### src/rtl/fetch_stage.sv
// Instruction fetch stage: drives the instruction memory, fills the IF/ID register,
// and absorbs decode stalls and control-flow redirects without aborting in-flight reads.
module fetch_stage #(
  parameter logic [15:0] RESET_PC = 16'h0000
) (
  input  logic        clk,
  input  logic        reset,
  input  logic        stall,
  input  logic        redirect,
  input  logic [15:0] redirect_pc,
  input  logic        imem_resp,
  input  logic [15:0] imem_rdata,
  output logic        imem_read,
  output logic [15:0] imem_address,
  output logic        if_id_valid,
  output logic [15:0] if_id_ir,
  output logic [15:0] if_id_pc,
  output logic [3:0]  opcode,
  output logic        useimm5,
  output logic        useJSR,
  output logic        shf_D
);

  localparam int unsigned W = 16;
  localparam logic [W-1:0] PC_MASK = 16'hFFFE;
  localparam logic [W-1:0] NOP = 16'h0000;

  typedef enum logic [1:0] {FETCH, HOLD, DRAIN} state_t;

  state_t         state, state_n;
  logic [W-1:0]   pc, pc_n, pc_inc;
  logic [W-1:0]   pending_pc, pending_pc_n;
  logic [W-1:0]   buf_ir, buf_ir_n, buf_pc, buf_pc_n;
  logic           valid_n;
  logic [W-1:0]   ir_n, ipc_n;

  assign pc_inc = W'(pc + W'(2));

  // State and datapath registers
  always_ff @(posedge clk) begin
    if (reset) begin
      state       <= FETCH;
      pc          <= RESET_PC & PC_MASK;
      pending_pc  <= '0;
      buf_ir      <= '0;
      buf_pc      <= '0;
      if_id_valid <= 1'b0;
      if_id_ir    <= NOP;
      if_id_pc    <= '0;
    end else begin
      state       <= state_n;
      pc          <= pc_n & PC_MASK;
      pending_pc  <= pending_pc_n;
      buf_ir      <= buf_ir_n;
      buf_pc      <= buf_pc_n;
      if_id_valid <= valid_n;
      if_id_ir    <= ir_n;
      if_id_pc    <= ipc_n;
    end
  end

  // Next-state and IF/ID update; redirect outranks stall and any response
  always_comb begin
    state_n      = state;
    pc_n         = pc;
    pending_pc_n = pending_pc;
    buf_ir_n     = buf_ir;
    buf_pc_n     = buf_pc;
    valid_n      = if_id_valid;
    ir_n         = if_id_ir;
    ipc_n        = if_id_pc;

    // Bubble when decode advances and nothing new arrives
    if (!stall) begin
      valid_n = 1'b0;
      ir_n    = NOP;
    end

    unique case (state)
      FETCH: begin
        if (redirect) begin
          if (imem_resp) begin
            pc_n = redirect_pc;
          end else begin
            pending_pc_n = redirect_pc;
            state_n      = DRAIN;
          end
        end else if (imem_resp) begin
          pc_n = pc_inc;
          if (!stall || !if_id_valid) begin
            valid_n = 1'b1;
            ir_n    = imem_rdata;
            ipc_n   = pc_inc;
          end else begin
            buf_ir_n = imem_rdata;
            buf_pc_n = pc_inc;
            state_n  = HOLD;
          end
        end
      end
      HOLD: begin
        if (redirect) begin
          pc_n    = redirect_pc;
          state_n = FETCH;
        end else if (!stall) begin
          valid_n = 1'b1;
          ir_n    = buf_ir;
          ipc_n   = buf_pc;
          state_n = FETCH;
        end
      end
      DRAIN: begin
        if (redirect) begin
          pending_pc_n = redirect_pc;
          if (imem_resp) begin
            pc_n    = redirect_pc;
            state_n = FETCH;
          end
        end else if (imem_resp) begin
          pc_n    = pending_pc;
          state_n = FETCH;
        end
      end
      default: state_n = FETCH;
    endcase

    if (redirect) begin
      valid_n = 1'b0;
      ir_n    = NOP;
    end
  end

  // Memory request and control-ROM fields decode straight from registered state
  assign imem_read    = (state != HOLD);
  assign imem_address = pc;
  assign opcode       = if_id_ir[15:12];
  assign useimm5      = if_id_ir[5];
  assign useJSR       = if_id_ir[11];
  assign shf_D        = if_id_ir[4];

endmodule

### config.mk
export PLATFORM = ihp-sg13g2
export DESIGN_NAME = fetch_stage
export DESIGN_NICKNAME = d
export VERILOG_FILES = /design/src/rtl/fetch_stage.sv
export SDC_FILE = /design/constraint.sdc
export NUM_CORES = 1
export LEC_CHECK = 0
export BUFFER_PORTS_ARGS = -buffer_cell sg13g2_buf_4
export CAP_MARGIN = 20
export CORE_MARGIN = 35
export CORE_UTILIZATION = 50
export DETAILED_ROUTE_END_ITERATION = 16
export GPL_ROUTABILITY_DRIVEN = 0
export PLACE_DENSITY = 0.88
export SYNTH_ARGS = -nofsm -noshare
export SYNTH_HDL_FRONTEND = slang
export SYNTH_SLANG_ARGS = --single-unit
### constraint.sdc
create_clock -name clk -period 1.1 [get_ports clk]
set_input_delay 0.22 -clock clk [delete_from_list [all_inputs] [get_ports clk]]
set_output_delay 0.22 -clock clk [all_outputs]
set_load 0.02 [all_outputs]
# Word level (Yosys, flattened, before mapping)
# Index checks and enable logic that the tools add are counted.
# W data, S select, Z words.
[totals]
ff_bits = 99
inputBits = 37
word_cells = 78
[classes]
muxes = 35
addsub = 1
n_eq_ne = 18
n_reduce_logical = 13
bitwise = 2
[op_table]
columns = ["cell", "n"]
rows = [
  ["$mux W16", 18],
  ["$pmux W16 S2", 3],
  ["$pmux W16 S3", 1],
  ["$ne A2 B2 Y1 const B", 10],
  ["$add A16 B2 Y16 const B", 1],
  ["$ne A3 B3 Y1 const B", 5],
  ["$mux W2", 7],
  ["$reduce_and A4 Y1", 3],
  ["$pmux W2 S3", 1],
  ["$reduce_and A6 Y1", 1],
  ["$reduce_and A5 Y1", 1],
  ["$mux W1", 4],
  ["$reduce_bool A2 Y1", 2],
  ["$reduce_bool A3 Y1", 1],
  ["$eq A2 B1 Y1 const B", 1],
  ["$eq A2 B2 Y1 const B", 1],
  ["$logic_not A1 Y1", 2],
  ["$logic_not A2 Y1", 1],
  ["$ne A2 B1 Y1 const B", 1],
  ["$not A1 Y1", 2],
  ["$pmux W1 S2", 1],
  ["$reduce_or A2 Y1", 1],
  ["$logic_or A1 B1 Y1", 1],
]

# Logic depth before layout (Yosys ltp)
# Gate-level depths: netlist (run 1).
[depth]
depth_word = 6
ltp_mapped = 9
mapped_depth_nobuf = 6

# Worst setup path after synthesis (run 1)
# No wires, ideal clock.
[synth_timing]
path_kind = "register to register"
from = "reg pc[8] (netlist: imem_address[8])"
to = "reg if_id_pc[15]"
slack_ps = -161
arrival_ps = 1137
stages_incl_launch_ff = 7
synth_period_minus_slack_ps = 1261
required_time_ps = 976
cell_sequence = "dfrbpq_1 > buf_8 > nand4_1 > nor4_2 > xor2_1 > a221oi_1 > nor2_1"
[synth_via]
elab_chain_cells = 5
[synth_rtl]
columns = ["element", "line", "rtl"]
rows = [
  ["from (decl)", "31", "logic [W-1:0] pc, pc_n, pc_inc;"],
  ["from (signal assigned)", "43", "pc <= RESET_PC & PC_MASK;"],
  ["from (signal assigned)", "52", "pc <= pc_n & PC_MASK;"],
  ["$add A16 B2 Y16", "37", "assign pc_inc = W'(pc + W'(2));"],
  ["$mux W16", "90", "if (!stall || !if_id_valid) begin"],
  ["$mux W16", "88", "end else if (imem_resp) begin"],
  ["$mux W16", "81", "if (redirect) begin"],
  ["$pmux W16 S2", "79", "unique case (state)"],
  ["to (signal assigned)", "58", "if_id_pc <= ipc_n;"],
  ["to (decl)", "17", "output logic [15:0] if_id_pc,"],
]
# Every way passes these cells. The select of a mux whose other input is x is not followed.
# A chain may end at the register's enable or synchronous reset.

# Worst setup path after layout (run 1)
[layout_timing]
from = "reg pc[7] (netlist: imem_address[7])"
to = "reg pc[14] (netlist: imem_address[14])"
[layout_via]
elab_chain_cells = 4
[layout_rtl]
columns = ["element", "line"]
rows = [
  ["$add A16 B2 Y16", "37"],
  ["$mux W16", "88"],
  ["$mux W16", "81"],
  ["$pmux W16 S3", "79"],
]
# Every way passes these cells. The select of a mux whose other input is x is not followed.

==> results by group, run 1 <==
Routing
  – Residual DRC: 0
  – Total Wirelength: between 30 and 40 mm
  – Vias: between 6k and 7k
  – Routed length per instance: between 30 and 40 um
  – DR WL Metal4: roughly 5.4 mm
  – Routed Metal3 length: ~12 mm
  – Wire length on Metal2: 16.0 mm
  – Drt pass-1 iters: 4
  – DRT iter0 DRCs: about 730
  – Post-DRT Antenna Nets: 0
  – Vias per inst: 6.92

Floorplan
  – Die ar.: 42000 um2
  – Initial Util: 0.526
  – Chip Width: ~200 um
  – I/O pin count: 94
  – Num rows: 34
  – Tap cells: 0
  – Core area: about 17000 um2
  – Die Ht: ~200 um

Placement
  – Setup WS pre-CTS: -0.125 ns
  – Inst Count DP: around 830
  – Post-DP HPWL: between 15 and 20 mm
  – Port Buffers: 90
  – Placed cell areas: 11700 um2

Flow run
  – Max-cap viol count: 0

Setup path
  – Critical path arrival: 1.75 ns
  – Slowest-stage cell, CP: a221oi_1
  – Crit-path max FO: 2
  – Req. time, crit path: between 1 and 1.5 ns
  – Worst path cell trace: nand4_1, buf_4, nor4_2, xor2_1, buf_2, buf_1, a221oi_1, nor2_1
  – Worst Setup Start Kind: flip-flop
  – Crit end category: flip-flop
  – CP max stage delay: between 0.2 and 0.3 ns
  – FF-to-FF setup slack: -0.43 ns
  – Crit path kind: flip-flop to flip-flop
  – CP Buf/Inv Count: 3
  – R2R Path Start: imem_address[7]$_SDFFE_PP0P_
  – Delay-heaviest family, CP: simple AND/OR/NAND/NOR gates
  – Worst setup startpoint: imem_address[7]$_SDFFE_PP0P_

STA
  – Fin. Hold Viols: 0
  – Setup ws final: -0.432 ns
  – Clk_skew: 0.00708 ns
  – Setup TNS: -11.49 ns
  – RSZ-0062 raised after global routing: true
  – Measured slew at the worst slew-check pin: 0.287 ns
  – Final Max Slew Viols: 0
  – Max transition margin: 0.886
  – Peak Freq: 0.653 GHz
  – Min Tclk post-route: 1.53 ns
  – Period utilisation layout: 1.39
  – Final setup viols: between 70 and 80
  – Max-fanout violation count: 1

Cells and area
  – Area occupied by multi-input gates: 4350 um2
  – Area Growth Syn to Fin: 54.4%
  – Fill cells: approximately 540
  – Most frequent cells in the layout: buf_1 (108), buf_4 (98), tiehi (95)
  – Non-Filler Instances: 926
  – Post-Layout Inst Area: about 14000 um2
  – Commonest non-fill, non-tap cell in the layout: buf_1
  – Antenna Cells: 0
  – Register area: ~4700 um2
  – Final net count: 950
  – Share of cells above drive strength 1: 0.349
  – Fin util: 0.811

Pwr
  – Pleak: between 0.3 and 0.4 uW
  – VDD IR max: about 11 mV
  – P per Cell Area: approximately 580 nW/um2

Outcome
  – Violated checks: max-fanout violations, negative setup slack
  – Outcome: finished, violations left

CTS
  – Maximum clock insertion buffer count: 2
  – CTS buffer count: 17
  – H-Tree Depth: 4
  – Clk slew on worst S/H paths: 0.04 ns
  – CTS tree: done
  – Skew-Pair Late Insertion Delay: 0.35 ns
  – CTS Sinks: 95
  – CTS root buf: buf_4
  – Hold_buf cts: 0

Worst hold path
  – Hold Path Class: input port to flip-flop
  – Critical hold path startpoint: imem_rdata[3]

Synthesis
  – Post-synthesis sequential area ratio: 0.511
  – Synth Warn #: 1
  – Cells after Synth: approximately 600
  – Synth top area cells: dfrbpq_1 (51%), nand2_1 (9.0%), a21oi_1 (7.6%)
  – Seq cells post-synth: 95
  – Post-synth top area share: 0.511
  – Post-Syn Area: roughly 9100 um2
  – Synthesized area per cell: around 15 um2
  – Cell taking the most area after synthesis: dfrbpq_1
  – Post-synth cell types: 33

GRT
  – Vias in the first global route: 5418
  – Largest net degree at the start of global routing: 17
  – Antenna violations before repair: 0
  – Grt ovf: 0
  – First-pass GRT wire length: between 30 and 40 mm
  – GRT Overall Usage: 0.0811
-- path summary, 6_finish.rpt --
check / endpoint / depth (start not counted)
hold reg to reg: if_id_ir[3]$_SDFF_PP0_ / 2
hold / removal: buf_ir[3]$_SDFFE_PP0P_ / 3
setup reg to reg: imem_address[14]$_SDFFE_PP0P_ / 8
setup / recovery: imem_address[14]$_SDFFE_PP0P_ / 8
-- kinds of logic after synthesis --
group | Yosys count | synth area share
AO/OA/AOI/OAI | 155 | 0.170
XOR/XNOR | 15 | 0.0239
flip-flops | 95 | 0.511
AND/OR/NAND/NOR | 243 | 0.222
other | 2 | 0.00159
buffers and inverters | 76 | 0.0659
multiplexers | 3 | 0.00598
-- sequential cells by signal (all words and copies together) (netlist names) --
signal,cells
buf_ir,16
buf_pc,15
if_id_ir,16
if_id_pc,15
if_id_valid,1
imem_address,15
pending_pc,15
state,2
-- synth_stat cells --
cell type,count
or2_1,2
nand3_1,5
a21oi_2,2
nor4_2,4
nor2b_1,9
nand2_1,113
xnor2_1,8
nand2b_1,8
nor2_2,1
nand4_1,7
tielo,1
inv_1,16
mux2_1,3
and4_1,2
a21o_1,2
nor3_1,26
nor4_1,4
a221oi_1,17
buf_2,17
buf_8,2
buf_4,2
and3_1,4
and2_1,9
a22oi_1,18
or3_1,1
dfrbpq_1,95
o21ai_1,40
xor2_1,7
a21oi_1,76
buf_1,39
nand3b_1,1
nor2_1,47
tiehi,1
-- where the power goes --
| group | total (uW) | internal (uW) | switching (uW) |
|---|---|---|---|
| sequential | 4870 | 4810 | 61.8 |
| combinational | 1050 | 444 | 602 |
| clock | 2280 | 1250 | 1040 |
| total | 8200 | 6500 | 1700 |
-- layer usage --
metal,vias to the layer above,track usage,share of wire
Metal2,3018,0.222,0.48
Metal4,38,0.00649,0.16
Metal5,-,0,0.0051
Metal3,693,0.109,0.36
Metal1,2658,-,-
-- cell type report --
| class | instances | area share |
|---|---|---|
| clock buffers | 31 | 0.0351 |
| clock inverters | 1 | 0.000387 |
| inverters | 16 | 0.00658 |
| multi-input cells | 416 | 0.309 |
| flip-flops and latches | 95 | 0.332 |
| tie cells | 97 | 0.0500 |
| repair buffers | 270 | 0.267 |
-- worst register-to-register path, stage by stage, from the launching register on --
cell and delay (ns):
dfrbpq_2 0.21, nand4_1 0.17, buf_4 0.13, nor4_2 0.19, xor2_1 0.13, buf_2 0.13, buf_1 0.09, a221oi_1 0.25
nor2_1 0.10
-- stage by stage --
| step | hold slack, ns | total power [uW] |
|---|---|---|
| 4_1_cts | 0.0383 | 7860 |
| 6_report | 0.0463 | 8200 |
| 5_1_grt | 0.0189 | 8360 |
| 3_3_place_gp | 0.282 | 5630 |
| 3_5_place_dp | 0.289 | 5660 |
| 2_1_floorplan | 0.276 | 5310 |
-- what timing repair did --
item / in CTS / in global routing
gates cloned: 0 / 0
pin swaps: 52 / 107
setup buffers: 42 / 41
gates resized for setup: 65 / 159
hold endpoints to repair: 0 / 0
setup endpoints to repair: 78 / 96
Note: power is estimated with default switching activity, not from simulation.
==> run 2, diff against run 1 <==
--- a/config.mk
+++ b/config.mk
@@ -7,7 +7,7 @@
 export LEC_CHECK = 0
 export BUFFER_PORTS_ARGS = -buffer_cell sg13g2_buf_4
 export CAP_MARGIN = 20
-export CORE_MARGIN = 35
+export CORE_MARGIN = 20
 export CORE_UTILIZATION = 50
 export DETAILED_ROUTE_END_ITERATION = 16
 export GPL_ROUTABILITY_DRIVEN = 0
==> run 2 against run 1 <==
Worst setup slack gained 0.18 ns. Largest cell class unchanged. Global-route usage increased by 1.9 points. The run still ends with max-fanout violations, negative setup slack unresolved. First-iteration DRC count decreased by 34%. Non-clock buffer count decreased by 30. Clock power is 3% lower. Largest power group unchanged. Sequential power is essentially flat. Fmax grew 13%. Critical path type unchanged. Die area fell by 27%. Wire length fell by 14%. Critical path depth decreased by 1.
==> results by group, run 2 (synthesis results as in run 1) <==
Routing
  – DRT iter0 DRCs: 487 (was 734)
  – Routed length per instance: 32.2 um (was 36.3 um)
  – Residual DRC: 0 (unchanged)
  – Total Wirelength: 28.9 mm (was 33.6 mm)
  – Vias per inst: 6.62 (was 6.92)
  – Drt pass-1 iters: 5 (was 4)
  – Post-DRT Antenna Nets: 0 (unchanged)
  – Vias: 5929 (was 6407)

Cells and area
  – Commonest non-fill, non-tap cell in the layout: buf_4 (was buf_1)
  – Final net count: 920 (was 950)
  – Antenna Cells: 0 (unchanged)
  – Post-Layout Inst Area: 13500 um2 (was 14100 um2)
  – Largest registers: buf_ir (16), if_id_ir (16) (unchanged)
  – Most frequent cells in the layout: buf_4 (101), nand2_1 (96), tiehi (95) (was buf_1 (108), buf_4 (98), tiehi (95))
  – Share of cells above drive strength 1: 0.329 (was 0.349)
  – Area Growth Syn to Fin: 48.1% (was 54.4%)
  – Fill cells: 628 (was 543)
  – Non-Filler Instances: 896 (was 926)
  – Fin util: 0.759 (was 0.811)

Floorplan
  – Tap cells: 0 (unchanged)
  – Core area: 17800 um2 (was 17300 um2)
  – Die ar.: 30600 um2 (was 42000 um2)
  – Die Ht: 175 um (was 205 um)
  – I/O pin count: 94 (unchanged)
  – Initial Util: 0.512 (was 0.526)
  – Num rows: 35 (was 34)
  – Chip Width: 175 um (was 205 um)

Pwr
  – VDD IR max: 9.31 mV (was 10.5 mV)
  – Pleak: 0.409 uW (was 0.355 uW)
  – P per Cell Area: 596 nW/um2 (was 583 nW/um2)

CTS
  – Clk slew on worst S/H paths: 0.04 ns (about the same)
  – H-Tree Depth: 4 (unchanged)
  – Maximum clock insertion buffer count: 2 (unchanged)
  – CTS tree: done (unchanged)
  – CTS Sinks: 95 (unchanged)
  – Hold_buf cts: 0 (unchanged)
  – CTS buffer count: 17 (unchanged)
  – CTS root buf: buf_4 (unchanged)
  – Skew-Pair Late Insertion Delay: 0.35 ns (about the same)

STA
  – Measured slew at the worst slew-check pin: 0.261 ns (was 0.287 ns)
  – Fin. Hold Viols: 0 (unchanged)
  – Final setup viols: 79 (was 78)
  – Peak Freq: 0.738 GHz (was 0.653 GHz)
  – Min Tclk post-route: 1.35 ns (was 1.53 ns)
  – Period utilisation layout: 1.23 (was 1.39)
  – WHS: 0.0428 ns (was 0.0463 ns)
  – Final Max Slew Viols: 0 (unchanged)
  – Max-fanout violation count: 1 (unchanged)
  – RSZ-0062 raised after global routing: true (unchanged)
  – Max transition margin: 0.896 (was 0.886)
  – Setup ws final: -0.254 ns (was -0.432 ns)
  – Clk_skew: 0.0116 ns (was 0.00708 ns)

Setup path
  – Slowest-stage cell, CP: nor4_2 (was a221oi_1)
  – Critical path arrival: 1.56 ns (was 1.75 ns)
  – Crit path kind: flip-flop to flip-flop (unchanged)
  – Crit-path max FO: 7 (was 2)
  – Crit end category: flip-flop (unchanged)
  – Worst path cell trace: nand4_1, buf_4, nor4_2, xor2_1, buf_2, o21ai_1, nor2_1 (was nand4_1, buf_4, nor4_2, xor2_1, buf_2, buf_1, a221oi_1, nor2_1)
  – Worst Setup Start Kind: flip-flop (unchanged)
  – CP max stage delay: 0.23 ns (was 0.25 ns)
  – Worst R2R Path Depth: 7 (was 8)
  – Req. time, crit path: 1.30 ns (was 1.32 ns)

Placement
  – Port Buffers: 90 (unchanged)
  – Inst Count DP: 822 (was 832)
  – Placed cell areas: 11700 um2 (about the same)
  – Setup WS pre-CTS: -0.0852 ns (was -0.125 ns)
  – Post-DP HPWL: 16.5 mm (was 17.9 mm)

GRT
  – GRT Overall Usage: 0.100 (was 0.0811)
  – Antenna violations before repair: 0 (unchanged)
  – Largest net degree at the start of global routing: 17 (unchanged)
  – Grt ovf: 0 (unchanged)
  – First-pass GRT wire length: 35.5 mm (was 39.2 mm)
  – Vias in the first global route: 5220 (was 5418)

Flow run
  – Max-cap viol count: 0 (unchanged)

Worst hold path
  – Hold Path Stages: 2 (was 3)
  – Hold Path Class: input port to flip-flop (unchanged)

Outcome
  – Outcome: finished, violations left (unchanged)
  – Violated checks: max-fanout violations, negative setup slack (unchanged)
[run 2: what timing repair did]
item                                    in CTS  in global routing
endpoints found under the setup margin      59                 80
gates resized for setup                     65                110
setup buffers                               19                 25
pin swaps                                   32                 84
[run 2: layout make-up]
class                   instances  area (um2)  share of cell area
inverters                      16        88.9             0.00659
clock buffers                  31         494              0.0366
tie cells                      97         704              0.0522
clock inverters                 1        5.44            0.000403
repair buffers                240        3270               0.243
flip-flops and latches         95        4670               0.346
multi-input cells             416        4250               0.315
[run 2: layer usage]
| metal | global-route usage | share of wire | routed length, um | vias to the layer above |
|---|---|---|---|---|
| Metal1 | - | - | - | 2585 |
| Metal2 | 0.281 | 0.50 | 14300 | 2791 |
| Metal3 | 0.132 | 0.36 | 10500 | 528 |
| Metal4 | 0.00694 | 0.14 | 3900 | 25 |
| Metal5 | 0 | 0.0040 | 114 | - |
[run 2: power breakdown]
group	internal, uW	total (uW)	switching [uW]
clock	1240	2220	978
combinational	396	941	544
sequential	4810	4870	57.9
[run 2: through the flow]
step / setup TNS, ns / total power (uW)
after floorplan: -0.864 / 5310
after global placement: -0.0308 / 5620
after detailed placement: -1.58 / 5640
after CTS: -1.07 / 7810
after global routing: -12.86 / 8230
final: -8.36 / 8030
[run 2: worst paths after layout]
check / to / slack, ns / from
min reg2reg: if_id_ir[1]$_SDFF_PP0_ / 0.30 / if_id_ir[1]$_SDFF_PP0_
max reg2reg: buf_pc[12]$_SDFFE_PP0P_ / -0.25 / imem_address[4]$_SDFFE_PP0P_
max: buf_pc[12]$_SDFFE_PP0P_ / -0.25 / imem_address[4]$_SDFFE_PP0P_
min: pending_pc[10]$_SDFFE_PP0P_ / 0.04 / reset
[run 2: critical path, delay by kind of cell, from the launching register on]
kind,cells,cell delay (ns)
and+or+nand+nor,3,0.45
AOI/OAI and AO/OA,1,0.07
DFF,1,0.19
xor gates and xnor gates,1,0.23
buffers and inverters,2,0.27
==> run 3, diff against run 2 <==
--- a/config.mk
+++ b/config.mk
@@ -5,7 +5,7 @@
 export SDC_FILE = /design/constraint.sdc
 export NUM_CORES = 1
 export LEC_CHECK = 0
-export BUFFER_PORTS_ARGS = -buffer_cell sg13g2_buf_4
+export BUFFER_PORTS_ARGS = -buffer_cell sg13g2_buf_1
 export CAP_MARGIN = 20
 export CORE_MARGIN = 20
 export CORE_UTILIZATION = 50
==> run 3 against run 2 <==
The run still ends with max-fanout violations, negative setup slack unresolved. Wire length decreased by 12%. Critical path depth unchanged. Non-clock buffer count decreased by 1. Utilization decreased by 6.4 points. Worst hold slack improved by 0.020 ns. Global-route usage decreased by 0.37 points. Die area unchanged. Sequential share of layout area increased by 3.2 points. Via count decreased by 3.6%. Clock power about the same. Critical endpoint is now imem_address[12]$_SDFFE_PP0P_. Largest cell class unchanged.
==> results by group, run 3 (synthesis results as in run 1) <==
Placement
  – Post-DP HPWL: 16.6 mm (was 16.5 mm)
  – Inst Count DP: 828 (was 822)
  – Setup WS pre-CTS: -0.125 ns (was -0.0852 ns)
  – Port Buffers: 90 (unchanged)

Cells and area
  – Largest registers: buf_ir (16), if_id_ir (16) (unchanged)
  – Fin util: 0.695 (was 0.759)
  – Area Growth Syn to Fin: 35.6% (was 48.1%)
  – Fill cells: 759 (was 628)
  – Commonest non-fill, non-tap cell in the layout: buf_1 (was buf_4)
  – Area occupied by multi-input gates: 4020 um2 (was 4250 um2)
  – Final net count: 919 (was 920)
  – Share of cells above drive strength 1: 0.154 (was 0.329)
  – Most frequent cells in the layout: buf_1 (186), nand2_1 (110), tiehi (95) (was buf_4 (101), nand2_1 (96), tiehi (95))
  – Non-Filler Instances: 895 (was 896)
  – Register area: 4670 um2 (about the same)
  – Antenna Cells: 0 (unchanged)

Setup path
  – Crit path kind: flip-flop to flip-flop (unchanged)
  – Critical path arrival: 1.50 ns (was 1.56 ns)
  – Worst Setup Start Kind: flip-flop (unchanged)
  – Req. time, crit path: 1.31 ns (was 1.30 ns)
  – Crit end category: flip-flop (unchanged)
  – Crit-path max FO: 5 (was 7)

CTS
  – Skew-Pair Late Insertion Delay: 0.34 ns (was 0.35 ns)
  – CTS root buf: buf_4 (unchanged)
  – CTS buffer count: 17 (unchanged)
  – CTS Sinks: 95 (unchanged)
  – H-Tree Depth: 4 (unchanged)
  – Hold_buf cts: 0 (unchanged)
  – Maximum clock insertion buffer count: 2 (unchanged)
  – CTS tree: done (unchanged)
  – Clk slew on worst S/H paths: 0.04 ns (about the same)

Routing
  – Drt pass-1 iters: 5 (unchanged)
  – Vias: 5716 (was 5929)
  – Routed length per instance: 28.3 um (was 32.2 um)
  – Residual DRC: 0 (unchanged)
  – DRT iter0 DRCs: 643 (was 487)
  – Vias per inst: 6.39 (was 6.62)
  – Post-DRT Antenna Nets: 0 (unchanged)
  – Total Wirelength: 25.3 mm (was 28.9 mm)

Pwr
  – Flop pwr share: 0.621 (was 0.606)
  – Power after layout: 7840 uW (was 8030 uW)
  – NetSw: 1500 uW (was 1580 uW)
  – P per Cell Area: 635 nW/um2 (was 596 nW/um2)
  – Combinational fraction of design power: 0.101 (was 0.117)
  – Total internal power: 6340 uW (was 6450 uW)
  – VDD IR max: 10.9 mV (was 9.31 mV)
  – Pleak: 0.432 uW (was 0.409 uW)
  – Clk pwr share: 0.279 (was 0.277)
  – Sw frac: 0.191 (was 0.197)

Flow run
  – Max-cap viol count: 0 (unchanged)

STA
  – Max-fanout violation count: 1 (unchanged)
  – Final setup viols: 57 (was 79)
  – WHS: 0.0632 ns (was 0.0428 ns)
  – Peak Freq: 0.777 GHz (was 0.738 GHz)
  – Max transition margin: 0.905 (was 0.896)
  – Clk_skew: 0.00870 ns (was 0.0116 ns)
  – Min Tclk post-route: 1.29 ns (was 1.35 ns)
  – Setup ws final: -0.187 ns (was -0.254 ns)
  – Final Max Slew Viols: 0 (unchanged)
  – Period utilisation layout: 1.17 (was 1.23)
  – Measured slew at the worst slew-check pin: 0.237 ns (was 0.261 ns)
  – Fin. Hold Viols: 0 (unchanged)
  – RSZ-0062 raised after global routing: true (unchanged)

Floorplan
  – I/O pin count: 94 (unchanged)
  – Chip Width: 175 um (unchanged)
  – Tap cells: 0 (unchanged)
  – Die Ht: 175 um (unchanged)
  – Num rows: 35 (unchanged)
  – Initial Util: 0.512 (unchanged)
  – Core area: 17800 um2 (unchanged)
  – Die ar.: 30600 um2 (unchanged)

Outcome
  – Outcome: finished, violations left (unchanged)
  – Violated checks: max-fanout violations, negative setup slack (unchanged)

GRT
  – GRT Overall Usage: 0.0966 (was 0.100)
  – Antenna violations before repair: 0 (unchanged)
  – Vias in the first global route: 4972 (was 5220)
  – First-pass GRT wire length: 34.1 mm (was 35.5 mm)
  – Largest net degree at the start of global routing: 17 (unchanged)
  – Grt ovf: 0 (unchanged)

Worst hold path
  – Hold Path Class: input port to flip-flop (unchanged)
-- run 3: critical path, stage by stage, from the launching register on --
cell and delay, ns:
dfrbpq_2 0.19, nand4_1 0.15, buf_4 0.14, nor4_2 0.15
xor2_1 0.22, buf_2 0.13, a221oi_1 0.07, nor2_1 0.09
-- run 3: per-layer routing --
layer	vias to the layer above	wire [um]	GRT usage
Metal1	2592	-	-
Metal2	2640	12800	0.275
Metal3	465	9270	0.124
Metal4	19	3160	0.00620
Metal5	-	70	0
-- run 3: power by group through the flow --
stage	sequential [uW]	combinational, uW	clock (uW)
floorplan	4940	361	0
global placement	4900	625	0
detailed placement	4910	652	0
CTS	4860	679	2170
global route	4870	848	2330
finish	4870	789	2190
-- run 3: final cells by class --
type                       count  share of cell area
timing repair buffer         239               0.192
clock inverter                 1            0.000441
tie                           97              0.0570
inverter                      16             0.00720
sequential                    95               0.378
clock buffer                  31              0.0399
multi-input combinational    416               0.325
-- run 3: final timing paths --
kind / startpoint / to / slack, ns / depth (start not counted)
worst max-delay path: imem_address[4]$_SDFFE_PP0P_ / imem_address[12]$_SDFFE_PP0P_ / -0.19 / 7
worst min-delay path: imem_rdata[8] / buf_ir[8]$_SDFFE_PP0P_ / 0.06 / 3
worst max register to register: imem_address[4]$_SDFFE_PP0P_ / imem_address[12]$_SDFFE_PP0P_ / -0.19 / 7
worst min register to register: if_id_ir[6]$_SDFF_PP0_ / if_id_ir[6]$_SDFF_PP0_ / 0.29 / 2
-- run 3: through the flow --
stage	cell area, um2	setup TNS [ns]
CTS	11800	-1.27
floorplan	9840	-0.864
finish	12400	-4.91
global placement	11100	-1.66
detailed placement	11100	-4.30
global route	12400	-9.25
-- run 3: timing repair --
action | in CTS | in global routing
endpoints found under the hold margin | 0 | 0
setup endpoints to repair | 44 | 81
setup buffers | 18 | 20
gates resized for setup | 25 | 67
pin swaps | 20 | 32
